### src/rtl/rom_burst_reader.sv
// Parametrised ROM, mem[i] = 3*i+1, read out as ascending or descending wrap-around
// bursts on a valid/ready stream with backpressure and abort.
module rom_burst_reader #(
  parameter int unsigned DATA_W = 8,
  parameter int unsigned ADDR_W = 3,
  parameter int unsigned LEN_W  = 4
) (
  input  logic              clk,
  input  logic              rst,
  input  logic              start,
  input  logic [ADDR_W-1:0] add,
  input  logic [LEN_W-1:0]  len,
  input  logic              dir,
  input  logic              abort,
  input  logic              data_ready,
  output logic [DATA_W-1:0] data_out,
  output logic              data_valid,
  output logic              data_last,
  output logic              busy
);

  typedef enum logic [1:0] {IDLE, RUN, DRAIN} state_t;

  localparam int unsigned TW = DATA_W + ADDR_W + 2;

  state_t             r_state, w_state_nxt;
  logic [ADDR_W-1:0]  r_ptr, w_ptr_nxt;
  logic [LEN_W-1:0]   r_rem, w_rem_nxt;
  logic               r_dir, w_dir_nxt;
  logic [DATA_W-1:0]  r_data, w_data_nxt;
  logic               r_valid, w_valid_nxt;
  logic               r_last, w_last_nxt;
  logic               w_free;

  function automatic logic [DATA_W-1:0] rom_word(input logic [ADDR_W-1:0] a);
    logic [TW-1:0] t;
    t = TW'(a) * TW'(3) + TW'(1);
    return t[DATA_W-1:0];
  endfunction

  function automatic logic [ADDR_W-1:0] step(input logic [ADDR_W-1:0] p, input logic d);
    return d ? (p - 1'b1) : (p + 1'b1);
  endfunction

  assign w_free = !r_valid || data_ready;

  always_comb begin
    w_state_nxt = r_state;
    w_ptr_nxt   = r_ptr;
    w_rem_nxt   = r_rem;
    w_dir_nxt   = r_dir;
    w_data_nxt  = r_data;
    w_valid_nxt = r_valid;
    w_last_nxt  = r_last;
    unique case (r_state)
      IDLE: begin
        if (start) begin
          w_data_nxt  = rom_word(add);
          w_valid_nxt = 1'b1;
          w_last_nxt  = (len == '0);
          w_ptr_nxt   = step(add, dir);
          w_rem_nxt   = len;
          w_dir_nxt   = dir;
          w_state_nxt = (len == '0) ? DRAIN : RUN;
        end else if (r_valid && data_ready) begin
          w_valid_nxt = 1'b0;
          w_last_nxt  = 1'b0;
        end
      end
      RUN: begin
        // RUN always has r_rem >= 1; the beat issued at r_rem==1 is the last one.
        if (w_free) begin
          w_data_nxt  = rom_word(r_ptr);
          w_valid_nxt = 1'b1;
          w_ptr_nxt   = step(r_ptr, r_dir);
          w_rem_nxt   = r_rem - 1'b1;
          w_last_nxt  = (r_rem == LEN_W'(1));
          if (r_rem == LEN_W'(1)) w_state_nxt = DRAIN;
        end
      end
      DRAIN: begin
        if (data_ready) begin
          w_valid_nxt = 1'b0;
          w_last_nxt  = 1'b0;
          w_state_nxt = IDLE;
        end
      end
      default: w_state_nxt = IDLE;
    endcase
    if (abort) begin
      w_valid_nxt = 1'b0;
      w_last_nxt  = 1'b0;
      w_state_nxt = IDLE;
    end
  end

  always_ff @(posedge clk or posedge rst) begin
    if (rst) r_state <= IDLE;
    else     r_state <= w_state_nxt;
  end

  always_ff @(posedge clk or posedge rst) begin
    if (rst) begin
      r_ptr   <= '0;
      r_rem   <= '0;
      r_dir   <= 1'b0;
      r_data  <= '0;
      r_valid <= 1'b0;
      r_last  <= 1'b0;
    end else begin
      r_ptr   <= w_ptr_nxt;
      r_rem   <= w_rem_nxt;
      r_dir   <= w_dir_nxt;
      r_data  <= w_data_nxt;
      r_valid <= w_valid_nxt;
      r_last  <= w_last_nxt;
    end
  end

  assign data_out   = r_data;
  assign data_valid = r_valid;
  assign data_last  = r_last;
  assign busy       = (r_state != IDLE);

endmodule

### config.mk
export PLATFORM = asap7
export DESIGN_NAME = rom_burst_reader
export DESIGN_NICKNAME = d
export VERILOG_FILES = /design/src/rtl/rom_burst_reader.sv
export SDC_FILE = /design/constraint.sdc
export NUM_CORES = 1
export LEC_CHECK = 0
export ABC_AREA = 1
export BUFFER_PORTS_ARGS = -buffer_cell BUFx2_ASAP7_75t_R
export CAP_MARGIN = 20
export CORE_MARGIN = 1.2
export CORE_UTILIZATION = 40
export CORNER = BC
export CTS_CLUSTER_SIZE = 24
export DETAILED_ROUTE_END_ITERATION = 10
export GPL_ROUTABILITY_DRIVEN = 0
export PLACE_DENSITY = 0.6
export SYNTH_ARGS = -nofsm -noshare
export SYNTH_HDL_FRONTEND = slang
export SYNTH_SLANG_ARGS = --single-unit
### constraint.sdc
# times in ps, capacitances in fF
create_clock -name clk -period 200 [get_ports clk]
set_input_delay 20 -clock clk [delete_from_list [all_inputs] [get_ports clk]]
set_output_delay 20 -clock clk [all_outputs]
set_load 0.5 [all_outputs]
# == Word level (Yosys, flattened, before mapping) ==
# Cells that the tools add are included.
# totals
wordCells,66
register_bits,20
out_inout_bits,11
# op_classes
addsub,7
mux,28
mul,2
n_eq_ne,10
n_reduce_logical,12
# ops
operator,count
$mux 8,2
$pmux 8 s2,1
$add 5x1->6 const B,2
$mux 2,6
$mux 3,4
$ne 3x3->1 const B,4
$mul 3x2->5 const B,2
$mux 1,8
$mux 4,2
$pmux 4 s2,1
$reduce_and 4->1,2
$add 3x1->3 const B,2
$pmux 1 s3,2
$pmux 2 s3,1
$pmux 3 s2,1
$sub 3x1->3 const B,2
$eq 4x1->1 const B,1
$logic_not 4->1,1
$ne 2x2->1 const B,2
$ne 4x4->1 const B,1
$reduce_bool 2->1,2
$reduce_bool 4->1,1
$sub 4x1->4 const B,1
$reduce_and 3->1,1
other kinds (7),7

# == Longest topological paths before layout ==
# Gate-level depths: netlist of the first run.
# depth
word_depth,5
ltp_mapped,8
mapped_depth_nobuf,7

# == Worst setup path after synthesis of the first run ==
# Ideal clock, no wire load.
# synth_path
path_type,register to register
from,register r_state[0]
to,register r_ptr[2]
path_buffers,2
stages_incl_launch_ff,8
slack_ps,26.1
arrival_time_ps,158.8
setup_time_ps,15.1
path_cell_list,DFFASRHQNx1 BUFx6f INVx4 NAND2x2 OAI21x1 BUFx6f NOR2x1 AOI21x1
# synth_between
elab_chain_len,3
elab_cells_between_ends,7
# synth_rtl
item,line,source
from (decl),26,"state_t r_state, w_state_nxt;"
from (signal assigned),99,else r_state <= w_state_nxt;
$eq 2x1->1 / $logic_not 2->1 (equally long branches),55,unique case (r_state)
$ne 2x2->1 (no line) / $reduce_bool 2->1 (equally long branches),-,
$reduce_and 3->1 (no line),-,
to (signal assigned),111,r_ptr <= w_ptr_nxt;
to (decl),27,"logic [ADDR_W-1:0] r_ptr, w_ptr_nxt;"
# Several ways; a longest one is shown, not always the timed one.
# A chain may end at the register's enable or synchronous reset.

# == Final worst setup path of the first run ==
# layout_path
from,register r_state[1]
to,register r_rem[3]
# layout_between
elab_chain_len,3
elab_cells_between_ends,7
# layout_rtl
item,line,source
$eq 2x1->1 / $logic_not 2->1 (equally long branches),55,
$ne 2x2->1 (no line) / $reduce_bool 2->1 (equally long branches),-,
$reduce_and 3->1 (no line),-,
to (signal assigned),112,r_rem <= w_rem_nxt;
to (decl),28,"logic [LEN_W-1:0] r_rem, w_rem_nxt;"
# Several ways; a longest one is shown, not always the timed one.

==> out/results.tsv, run 1 <==
metric	value	unit
critPathArrivalTime	211	ps
async_flop_share	1.00	
synth_flop_type	DFFASRHQNx1	
setup_crit_start_kind	flop	
clock_power_share	0.089	
critical_path.max_fanout	11	
cts_root_buffer	BUFx2	
report.final.slew_viol_count	0	
effective_utilization_at_floorplan	0.416	
net_switching_fraction_of_the_power	0.475	
m2_usage	0.125	
total_net_switching_power	0.455	mW
most_frequent_cell_on_the_critical_path	OAI21x1	
layout.nets	225	
crit_path_top_delay_cell	DFFASRHQNx1	
cp_cell_sequence	INVx2 > NOR2x1 > BUFx3 > OAI21x1 > AO21x1 > OAI21x1	
m3_length	199	um
maxSlewHeadroom	0.661	
dp_hpwl	315	um
wire_per_inst	1.49	um
design_power_total	0.958	mW
p_leak	11.9	nW
portBuffers	20	
rrSetupSlack	10	ps
m4_usage	0.0168	
insertedDiodeCount	0	
cts_inserted_buffers	3	
drc_errors	0	
grt_use_total	0.0587	
std_cell_rows	26	
run_status	finished, final reports clean	
cts.path.max_buffers	2	
synth_seq_cells	16	
final_layout_size_suffix_gt1_frac	0.246	
ctsHtreeMaxLevel	1	
first_iter_violations	15	
detail_route.vias_per_cell	5.64	
die_area	92.4	sq um
achievable-frequency	5280	MHz
critPathBufInv	2	
cts_resized	0	
critical_path.max_stage_delay	67	ps
routed-via-count	1484	
power_frac_comb	0.651	
grt_first_pass_wirelength	677	um
floorplan.core_area	50.0	sq um
global_route.usage.m3	0.120	
grt_setup_unrepaired	no	
period_utilization	0.948	
antenna_left	0	
synthesis.area_per_instance	0.120	sq um
setup.worst_path.end_class	flop	
fin_worst_skew	2.64	ps
postSynthCellCount	173	
seqPwrFrac	0.260	
power.ir.vdd_worst	6.51	mV
syn_area	20.8	sq um
syn2layout_area_growth	18.6	%
first_global_vias	1522	
die_span_in_y	9.61	um
firstDrtPassIters	3	
wire_length_on_m4	30	um
yosys.area.top_type_share	0.291	
globalRoute.busiestLayer	M2	
clock_pin_slew_worst_setup_and_hold_paths	24	ps
cell_type_contributing_the_most_total_cell_area_after_synthesis	DFFASRHQNx1	
grt.overflow.total	0	
yosys-top-cells-count	INVx1 (25), NOR2x1 (24), AOI21x1 (20), NAND2x1 (20), DFFASRHQNx1 (16)	
crit_required	222	ps
yosys_warnings	1	
timing.setup.tns	0	ps
cts_tree	done	
ys_seq_area_frac	0.291	
routed_wl	392	um
cts.sink_count	16	
least_margin_pin_slew	109	ps
min_path_type	input pin to flop	
finalWorstPathRequiredPeriod	190	ps
synthTopCellsByArea	DFFASRHQNx1 (29%), AOI21x1 (11%), NOR2x1 (10%), NAND2x1 (8.4%), OAI21x1 (7.8%)	
grt_start_max_net_pins	19	
floorplan.die.width	9.61	um
wl_m2	145	um
cellPowerDensity	38800	nW/um^2
critical_path_class	flop to flop	
clkLatencyLatePin	34	ps
netlist-cell-type-count	25	
setup_viol	0	
report.final.hold_viol_count	0	
worst_path_dominant_cell_family	flip-flops	
maxCapViolations	0	
ios	24	
synth_most_common_cell	INVx1	
power_report.internal_total	0.503	mW
==> final timing paths <==
check | from | endpoint | cells past startpoint
max in group asynchronous | rst | r_ptr[1]$_DFFE_PP0P_ | 2
worst min-delay path | len[2] | r_rem[2]$_DFFE_PP0P_ | 3
worst max register to register | r_state[1]$_DFFE_PP0P_ | r_rem[3]$_DFFE_PP0P_ | 6
min in group asynchronous | rst | r_rem[0]$_DFFE_PP0P_ | 2
worst min register to register | data_last$_DFFE_PP0P_ | data_last$_DFFE_PP0P_ | 3
worst max-delay path | r_state[1]$_DFFE_PP0P_ | r_rem[3]$_DFFE_PP0P_ | 6
==> registers in the layout (all words and copies together), names as in the netlist <==
signal      count
data_out        4
r_ptr           3
r_rem           4
r_dir           1
r_state         2
data_last       1
data_valid      1
==> layout by cell type (no fill, tap or decap), drive strengths merged, types with 2 or more instances in the layout <==
| cell type | instances |
|---|---|
| OAI21 | 14 |
| TIELO | 3 |
| OA21 | 4 |
| OAI22 | 2 |
| AO21 | 10 |
| NAND2 | 21 |
| INV | 28 |
| XOR2 | 6 |
| NAND3 | 4 |
| BUF | 32 |
| OR3 | 2 |
| DFFASRHQN | 16 |
| AOI21 | 20 |
| AND2 | 5 |
| NOR2 | 24 |
| TIEHI | 16 |
==> power groups by stage <==
stage / clock [mW] / sequential (mW) / combinational (mW)
6_report: 0.0853 / 0.249 / 0.624
5_1_grt: 0.0916 / 0.254 / 0.659
4_1_cts: 0.0868 / 0.257 / 0.615
3_5_place_dp: 0 / 0.261 / 0.612
3_3_place_gp: 0 / 0.259 / 0.605
2_1_floorplan: 0 / 0.237 / 0.558
==> tightest hold or removal path: stages <==
cell,delay (ps)
BUFx2,13
OAI22x1,10
AOI21x1,7
==> layout make-up <==
class,count,area (sq um)
Multi-Input combinational cell,116,12.4
Inverter,28,1.30
Sequential cell,16,6.07
Tap cell,52,1.52
Timing Repair Buffer,28,2.20
Tie cell,19,0.831
Clock buffer,4,0.394
Fill cell,277,25.3
==> stage by stage <==
step / instances / util / cell area [sq um] / hold slack, ps / worst slack (ps)
floorplan: 190 / - / 21.6 / 22.0 / 26.1
global placement: 257 / 0.483 / 24.1 / 37.3 / 14.3
detailed placement: 257 / 0.483 / 24.1 / 37.7 / 12.8
CTS: 262 / 0.492 / 24.6 / 1.52 / 10.0
global route: 263 / 0.494 / 24.7 / 0.182 / 4.02
finish: 263 / 0.494 / 24.7 / 1.95 / 10.4
==> routing by layer <==
layer  share of wire  up-vias
M7                 0        -
M6                 0        0
M5             0.043        0
M4             0.077       18
M3              0.51       69
M2              0.37      800
M1                 -      597
==> cell families (layout without fill, tap and decap cells) <==
group,after synthesis,count (layout),synth area share
AOI/OAI and AO/OA,52,52,0.282
buffers and inverters,39,60,0.109
DFF,16,16,0.291
xor gates and xnor gates,7,7,0.0539
and+or+nand+nor,57,57,0.260
other,2,19,0.00420
==> timing repair <==
item                                    in CTS  in global routing
setup buffers                                0                  1
endpoints found under the hold margin        1                  0
endpoints found under the setup margin       0                  1
hold buffers                                 1                  0
(Power assumes the default switching activity.)
==> run 2: changes to the inputs <==
--- a/config.mk
+++ b/config.mk
@@ -15,6 +15,7 @@
 export DETAILED_ROUTE_END_ITERATION = 10
 export GPL_ROUTABILITY_DRIVEN = 0
 export PLACE_DENSITY = 0.6
+export RECOVER_POWER = 50
 export SYNTH_ARGS = -nofsm -noshare
 export SYNTH_HDL_FRONTEND = slang
 export SYNTH_SLANG_ARGS = --single-unit
==> constraint.sdc (replaced) <==
# times in ps, capacitances in fF
create_clock -name clk -period 190 [get_ports clk]
set_input_delay 19 -clock clk [delete_from_list [all_inputs] [get_ports clk]]
set_output_delay 19 -clock clk [all_outputs]
set_load 0.5 [all_outputs]
==> out/results.tsv, run 2 (synthesized netlist as in run 1, its figures left out) <==
metric	value	unit
holdWs	2.88	ps
grt_first_pass_wirelength	632	um
least_margin_pin_slew	102	ps
p_leak	12.3	nW
firstDrtPassIters	2	
wire_length_on_m4	22	um
grt_start_max_net_pins	19	
portBuffers	20	
routed-via-count	1505	
die_area	92.4	sq um
design_power_total	1.03	mW
die_span_in_y	9.61	um
ios	24	
syn2layout_area_growth	21.1	%
pre_cts_slack	7.78	ps
floorplan.die.width	9.61	um
cts_resized	0	
net_switching_fraction_of_the_power	0.468	
setup.worst_path.end_class	flop	
insertedDiodeCount	0	
floorplan.core_area	50.0	sq um
power_frac_comb	0.686	
report.final.slew_viol_count	0	
seqPwrFrac	0.256	
std_cell_rows	26	
routed_wl	380	um
ctsHtreeMaxLevel	1	
cellPowerDensity	40900	nW/um^2
timing.setup.tns	0	ps
crit_required	211	ps
cts_root_buffer	BUFx2	
setup_viol	0	
achievable-frequency	5530	MHz
wire_per_inst	1.42	um
clock_power_share	0.059	
cts.sink_count	16	
grt_use_total	0.0537	
cts.path.max_buffers	2	
clock_pin_slew_worst_setup_and_hold_paths	21	ps
antenna_left	0	
finish.cell_count_without_fillers	268	
m3_length	187	um
effective_utilization_at_floorplan	0.416	
final_layout_size_suffix_gt1_frac	0.264	
layout_setup_ws	9.07	ps
maxCapViolations	0	
layout.nets	231	
clkLatencyLatePin	32	ps
power_report.internal_total	0.550	mW
min_path_type	input pin to flop	
finalWorstPathRequiredPeriod	181	ps
grt.overflow.total	0	
wl_m2	149	um
critical_path_class	flop to flop	
critical_path.max_fanout	4	
power.ir.vdd_worst	6.80	mV
setup_crit_start_kind	flop	
mostFrequentLayoutCell	INVx1	
cts_tree	done	
total_net_switching_power	0.483	mW
layout_common_cells	INVx1 (25), NOR2x1 (24), BUFx2 (24)	
first_iter_violations	16	
period_utilization	0.952	
report.final.hold_viol_count	0	
cts_inserted_buffers	3	
drc_errors	0	
detail_route.vias_per_cell	5.62	
grt_setup_unrepaired	no	
critPathArrivalTime	202	ps
first_global_vias	1505	
maxSlewHeadroom	0.681	
fin_worst_skew	2.30	ps
dp_hpwl	309	um
dp_cells	258	
run_status	finished, final reports clean	
route.top_layer_used	M5	
==> run 2: worst paths after layout <==
| path | startpoint | endpoint | slack (ps) | depth (start not counted) |
|---|---|---|---|---|
| min in group asynchronous | rst | r_rem[0]$_DFFE_PP0P_ | 8 | 2 |
| max in group asynchronous | rst | data_out[4]$_DFFE_PP0P_ | 164 | 2 |
| worst max register to register | r_state[0]$_DFFE_PP0P_ | data_last$_DFFE_PP0P_ | 9 | 7 |
| worst max-delay path | r_state[0]$_DFFE_PP0P_ | data_last$_DFFE_PP0P_ | 9 | 7 |
| worst min-delay path | len[2] | r_rem[2]$_DFFE_PP0P_ | 3 | 3 |
| worst min register to register | data_last$_DFFE_PP0P_ | data_last$_DFFE_PP0P_ | 46 | 3 |
==> run 2: cell type report <==
cell class | count | area [sq um]
Fill cell | 281 | 24.8
Multi-Input combinational cell | 116 | 12.4
Sequential cell | 16 | 6.07
Timing Repair Buffer | 34 | 2.90
Tap cell | 52 | 1.52
Inverter | 28 | 1.30
Tie cell | 19 | 0.831
Clock buffer | 3 | 0.219
==> run 2: what timing repair did <==
item / 4_1_cts / 5_1_grt
hold buffers: 1 / 0
endpoints found under the setup margin: 0 / 1
hold endpoints to repair: 1 / 0
setup buffers: 0 / 6
==> run 2: critical path, stage by stage, from the launching register on <==
cell	delay, ps
DFFASRHQNx1	59
BUFx3	23
NOR2x1	14
AOI21x1	15
NOR2x1	17
NOR2x1	16
NAND2x1	13
NAND2x1	10
==> run 2: metrics by stage <==
stage | instance area (sq um) | utilization
2_1_floorplan | 21.6 | -
3_3_place_gp | 24.3 | 0.487
3_5_place_dp | 24.3 | 0.487
4_1_cts | 24.6 | 0.492
5_1_grt | 25.2 | 0.504
6_report | 25.2 | 0.504
==> run 2: per-layer routing <==
| layer | track usage | up-vias |
|---|---|---|
| M1 | - | 608 |
| M2 | 0.113 | 825 |
| M3 | 0.109 | 51 |
| M4 | 0.0172 | 21 |
| M5 | 0.0212 | 0 |
| M6 | 0 | 0 |
| M7 | 0 | - |
==> run 2: power groups by stage <==
stage	clock [mW]	sequential (mW)	combinational (mW)
2_1_floorplan	0	0.249	0.588
3_3_place_gp	0	0.267	0.659
3_5_place_dp	0	0.268	0.666
4_1_cts	0.0631	0.264	0.670
5_1_grt	0.0678	0.267	0.745
6_report	0.0607	0.264	0.708
==> run 3: changes to the inputs <==
--- a/config.mk
+++ b/config.mk
@@ -8,14 +8,13 @@
 export ABC_AREA = 1
 export BUFFER_PORTS_ARGS = -buffer_cell BUFx2_ASAP7_75t_R
 export CAP_MARGIN = 20
-export CORE_MARGIN = 1.2
+export CORE_MARGIN = 1.5
 export CORE_UTILIZATION = 40
 export CORNER = BC
 export CTS_CLUSTER_SIZE = 24
 export DETAILED_ROUTE_END_ITERATION = 10
 export GPL_ROUTABILITY_DRIVEN = 0
 export PLACE_DENSITY = 0.6
-export RECOVER_POWER = 50
 export SYNTH_ARGS = -nofsm -noshare
 export SYNTH_HDL_FRONTEND = slang
 export SYNTH_SLANG_ARGS = --single-unit
==> out/results.tsv, run 3 (synthesized netlist as in run 1, its figures left out) <==
metric	value	unit
period_utilization	0.949	
layout_common_cells	INVx1 (25), NOR2x1 (24), BUFx2 (24)	
p_leak	12.9	nW
maxSlewHeadroom	0.675	
syn2layout_area_growth	23.0	%
setup_crit_start_kind	flop	
critPathArrivalTime	202	ps
final_layout_size_suffix_gt1_frac	0.271	
wire_per_inst	1.40	um
achievable-frequency	5540	MHz
die_span_in_y	10.2	um
firstDrtPassIters	2	
ctsHtreeMaxLevel	1	
least_margin_pin_slew	104	ps
grt_setup_unrepaired	no	
min_path_type	input pin to flop	
grt.overflow.total	0	
wl_m2	145	um
crit_required	212	ps
first_iter_violations	35	
std_cell_rows	26	
fin_worst_skew	2.29	ps
critical_path_class	flop to flop	
die_area	104	sq um
power_frac_comb	0.669	
cts.path.max_buffers	2	
timing.setup.tns	0	ps
fillerInstances	289	
clock_power_share	0.081	
m3_length	187	um
holdWs	2.49	ps
cts_resized	0	
finalWorstPathRequiredPeriod	180	ps
cts_tree	done	
clock_pin_slew_worst_setup_and_hold_paths	21	ps
clkLatencyLatePin	33	ps
report.final.hold_viol_count	0	
floorplan.core_area	50.4	sq um
antenna_left	0	
power_report.internal_total	0.578	mW
grt_first_pass_wirelength	604	um
wire_length_on_m4	19	um
grt_use_total	0.0457	
first_global_vias	1396	
floorplan.die.width	10.2	um
seqPwrFrac	0.250	
net_switching_fraction_of_the_power	0.455	
report.final.slew_viol_count	0	
mostFrequentLayoutCell	INVx1	
route.top_layer_used	M5	
cts_inserted_buffers	3	
cellPowerDensity	41500	nW/um^2
grt_start_max_net_pins	19	
drc_errors	0	
critical_path.max_fanout	4	
insertedDiodeCount	0	
setup.worst_path.end_class	flop	
power.ir.vdd_worst	7.33	mV
effective_utilization_at_floorplan	0.413	
cts_root_buffer	BUFx2	
setup_viol	0	
routed-via-count	1469	
portBuffers	20	
ios	24	
run_status	finished, final reports clean	
total_net_switching_power	0.484	mW
routed_wl	377	um
detail_route.vias_per_cell	5.44	
cts.sink_count	16	
maxCapViolations	0	
dp_hpwl	311	um
layout.nets	232	
[run 3: changes by cell type in the layout (fill, tap and decap cells not counted), sizes merged]
cell	before	now
BUF	37	39
[run 3: worst paths after layout]
kind / startpoint / endpoint / slack, ps / depth (start not counted)
max: r_state[0]$_DFFE_PP0P_ / data_last$_DFFE_PP0P_ / 10 / 7
min: len[2] / r_rem[2]$_DFFE_PP0P_ / 2 / 3
max reg2reg: r_state[0]$_DFFE_PP0P_ / data_last$_DFFE_PP0P_ / 10 / 7
min reg2reg: r_rem[3]$_DFFE_PP0P_ / r_rem[3]$_DFFE_PP0P_ / 46 / 2
max in group asynchronous: rst / data_out[4]$_DFFE_PP0P_ / 165 / 2
min in group asynchronous: rst / data_out[1]$_DFFE_PP0P_ / 7 / 2
[run 3: stage by stage]
stage / total power, mW / cells / cell area (sq um) / util / setup slack, ps
finish: 1.06 / 270 / 25.6 / 0.508 / 9.60
global route: 1.10 / 270 / 25.6 / 0.508 / 5.70
CTS: 1.02 / 263 / 24.8 / 0.492 / 0.0164
detailed placement: 0.932 / 258 / 24.3 / 0.483 / 1.92
global placement: 0.925 / 258 / 24.3 / 0.483 / 6.08
floorplan: 0.837 / 190 / 21.6 / - / 16.1
[run 3: power groups by stage]
stage / Sequential, mW / Clock, mW / Combinational [mW]
after floorplan: 0.249 / 0 / 0.588
after global placement: 0.271 / 0 / 0.654
after detailed placement: 0.272 / 0 / 0.661
after CTS: 0.268 / 0.0891 / 0.663
after global routing: 0.269 / 0.0922 / 0.743
final: 0.265 / 0.0865 / 0.710
[run 3: critical path, cell delays in order, from the launching register on]
cell	delay, ps
DFFASRHQNx1	60
BUFx3	23
NOR2x1	15
AOI21x1	16
NOR2x1	18
NOR2x1	16
NAND2x1	12
NAND2x1	9
[run 3: area by class of cell]
| class | instances | area [sq um] | share of cell area |
|---|---|---|---|
| inverter | 28 | 1.30 | 0.0507 |
| timing repair buffer | 35 | 3.11 | 0.121 |
| multi-input combinational | 116 | 12.4 | 0.484 |
| tie | 19 | 0.831 | 0.0325 |
| sequential | 16 | 6.07 | 0.237 |
| clock buffer | 4 | 0.394 | 0.0154 |
| tap | 52 | 1.52 | 0.0592 |
[run 3: per-layer routing]
layer	vias to the layer above	global-route usage
M1	611	-
M2	793	0.0915
M3	45	0.0966
M4	20	0.0127
M5	0	0.0206
M6	0	0
M7	-	0
[run 3: timing repair]
| action | in CTS | in global routing |
|---|---|---|
| setup buffers | 0 | 7 |
| hold endpoints to repair | 1 | 0 |
| endpoints found under the setup margin | 0 | 8 |
| hold buffers | 1 | 0 |
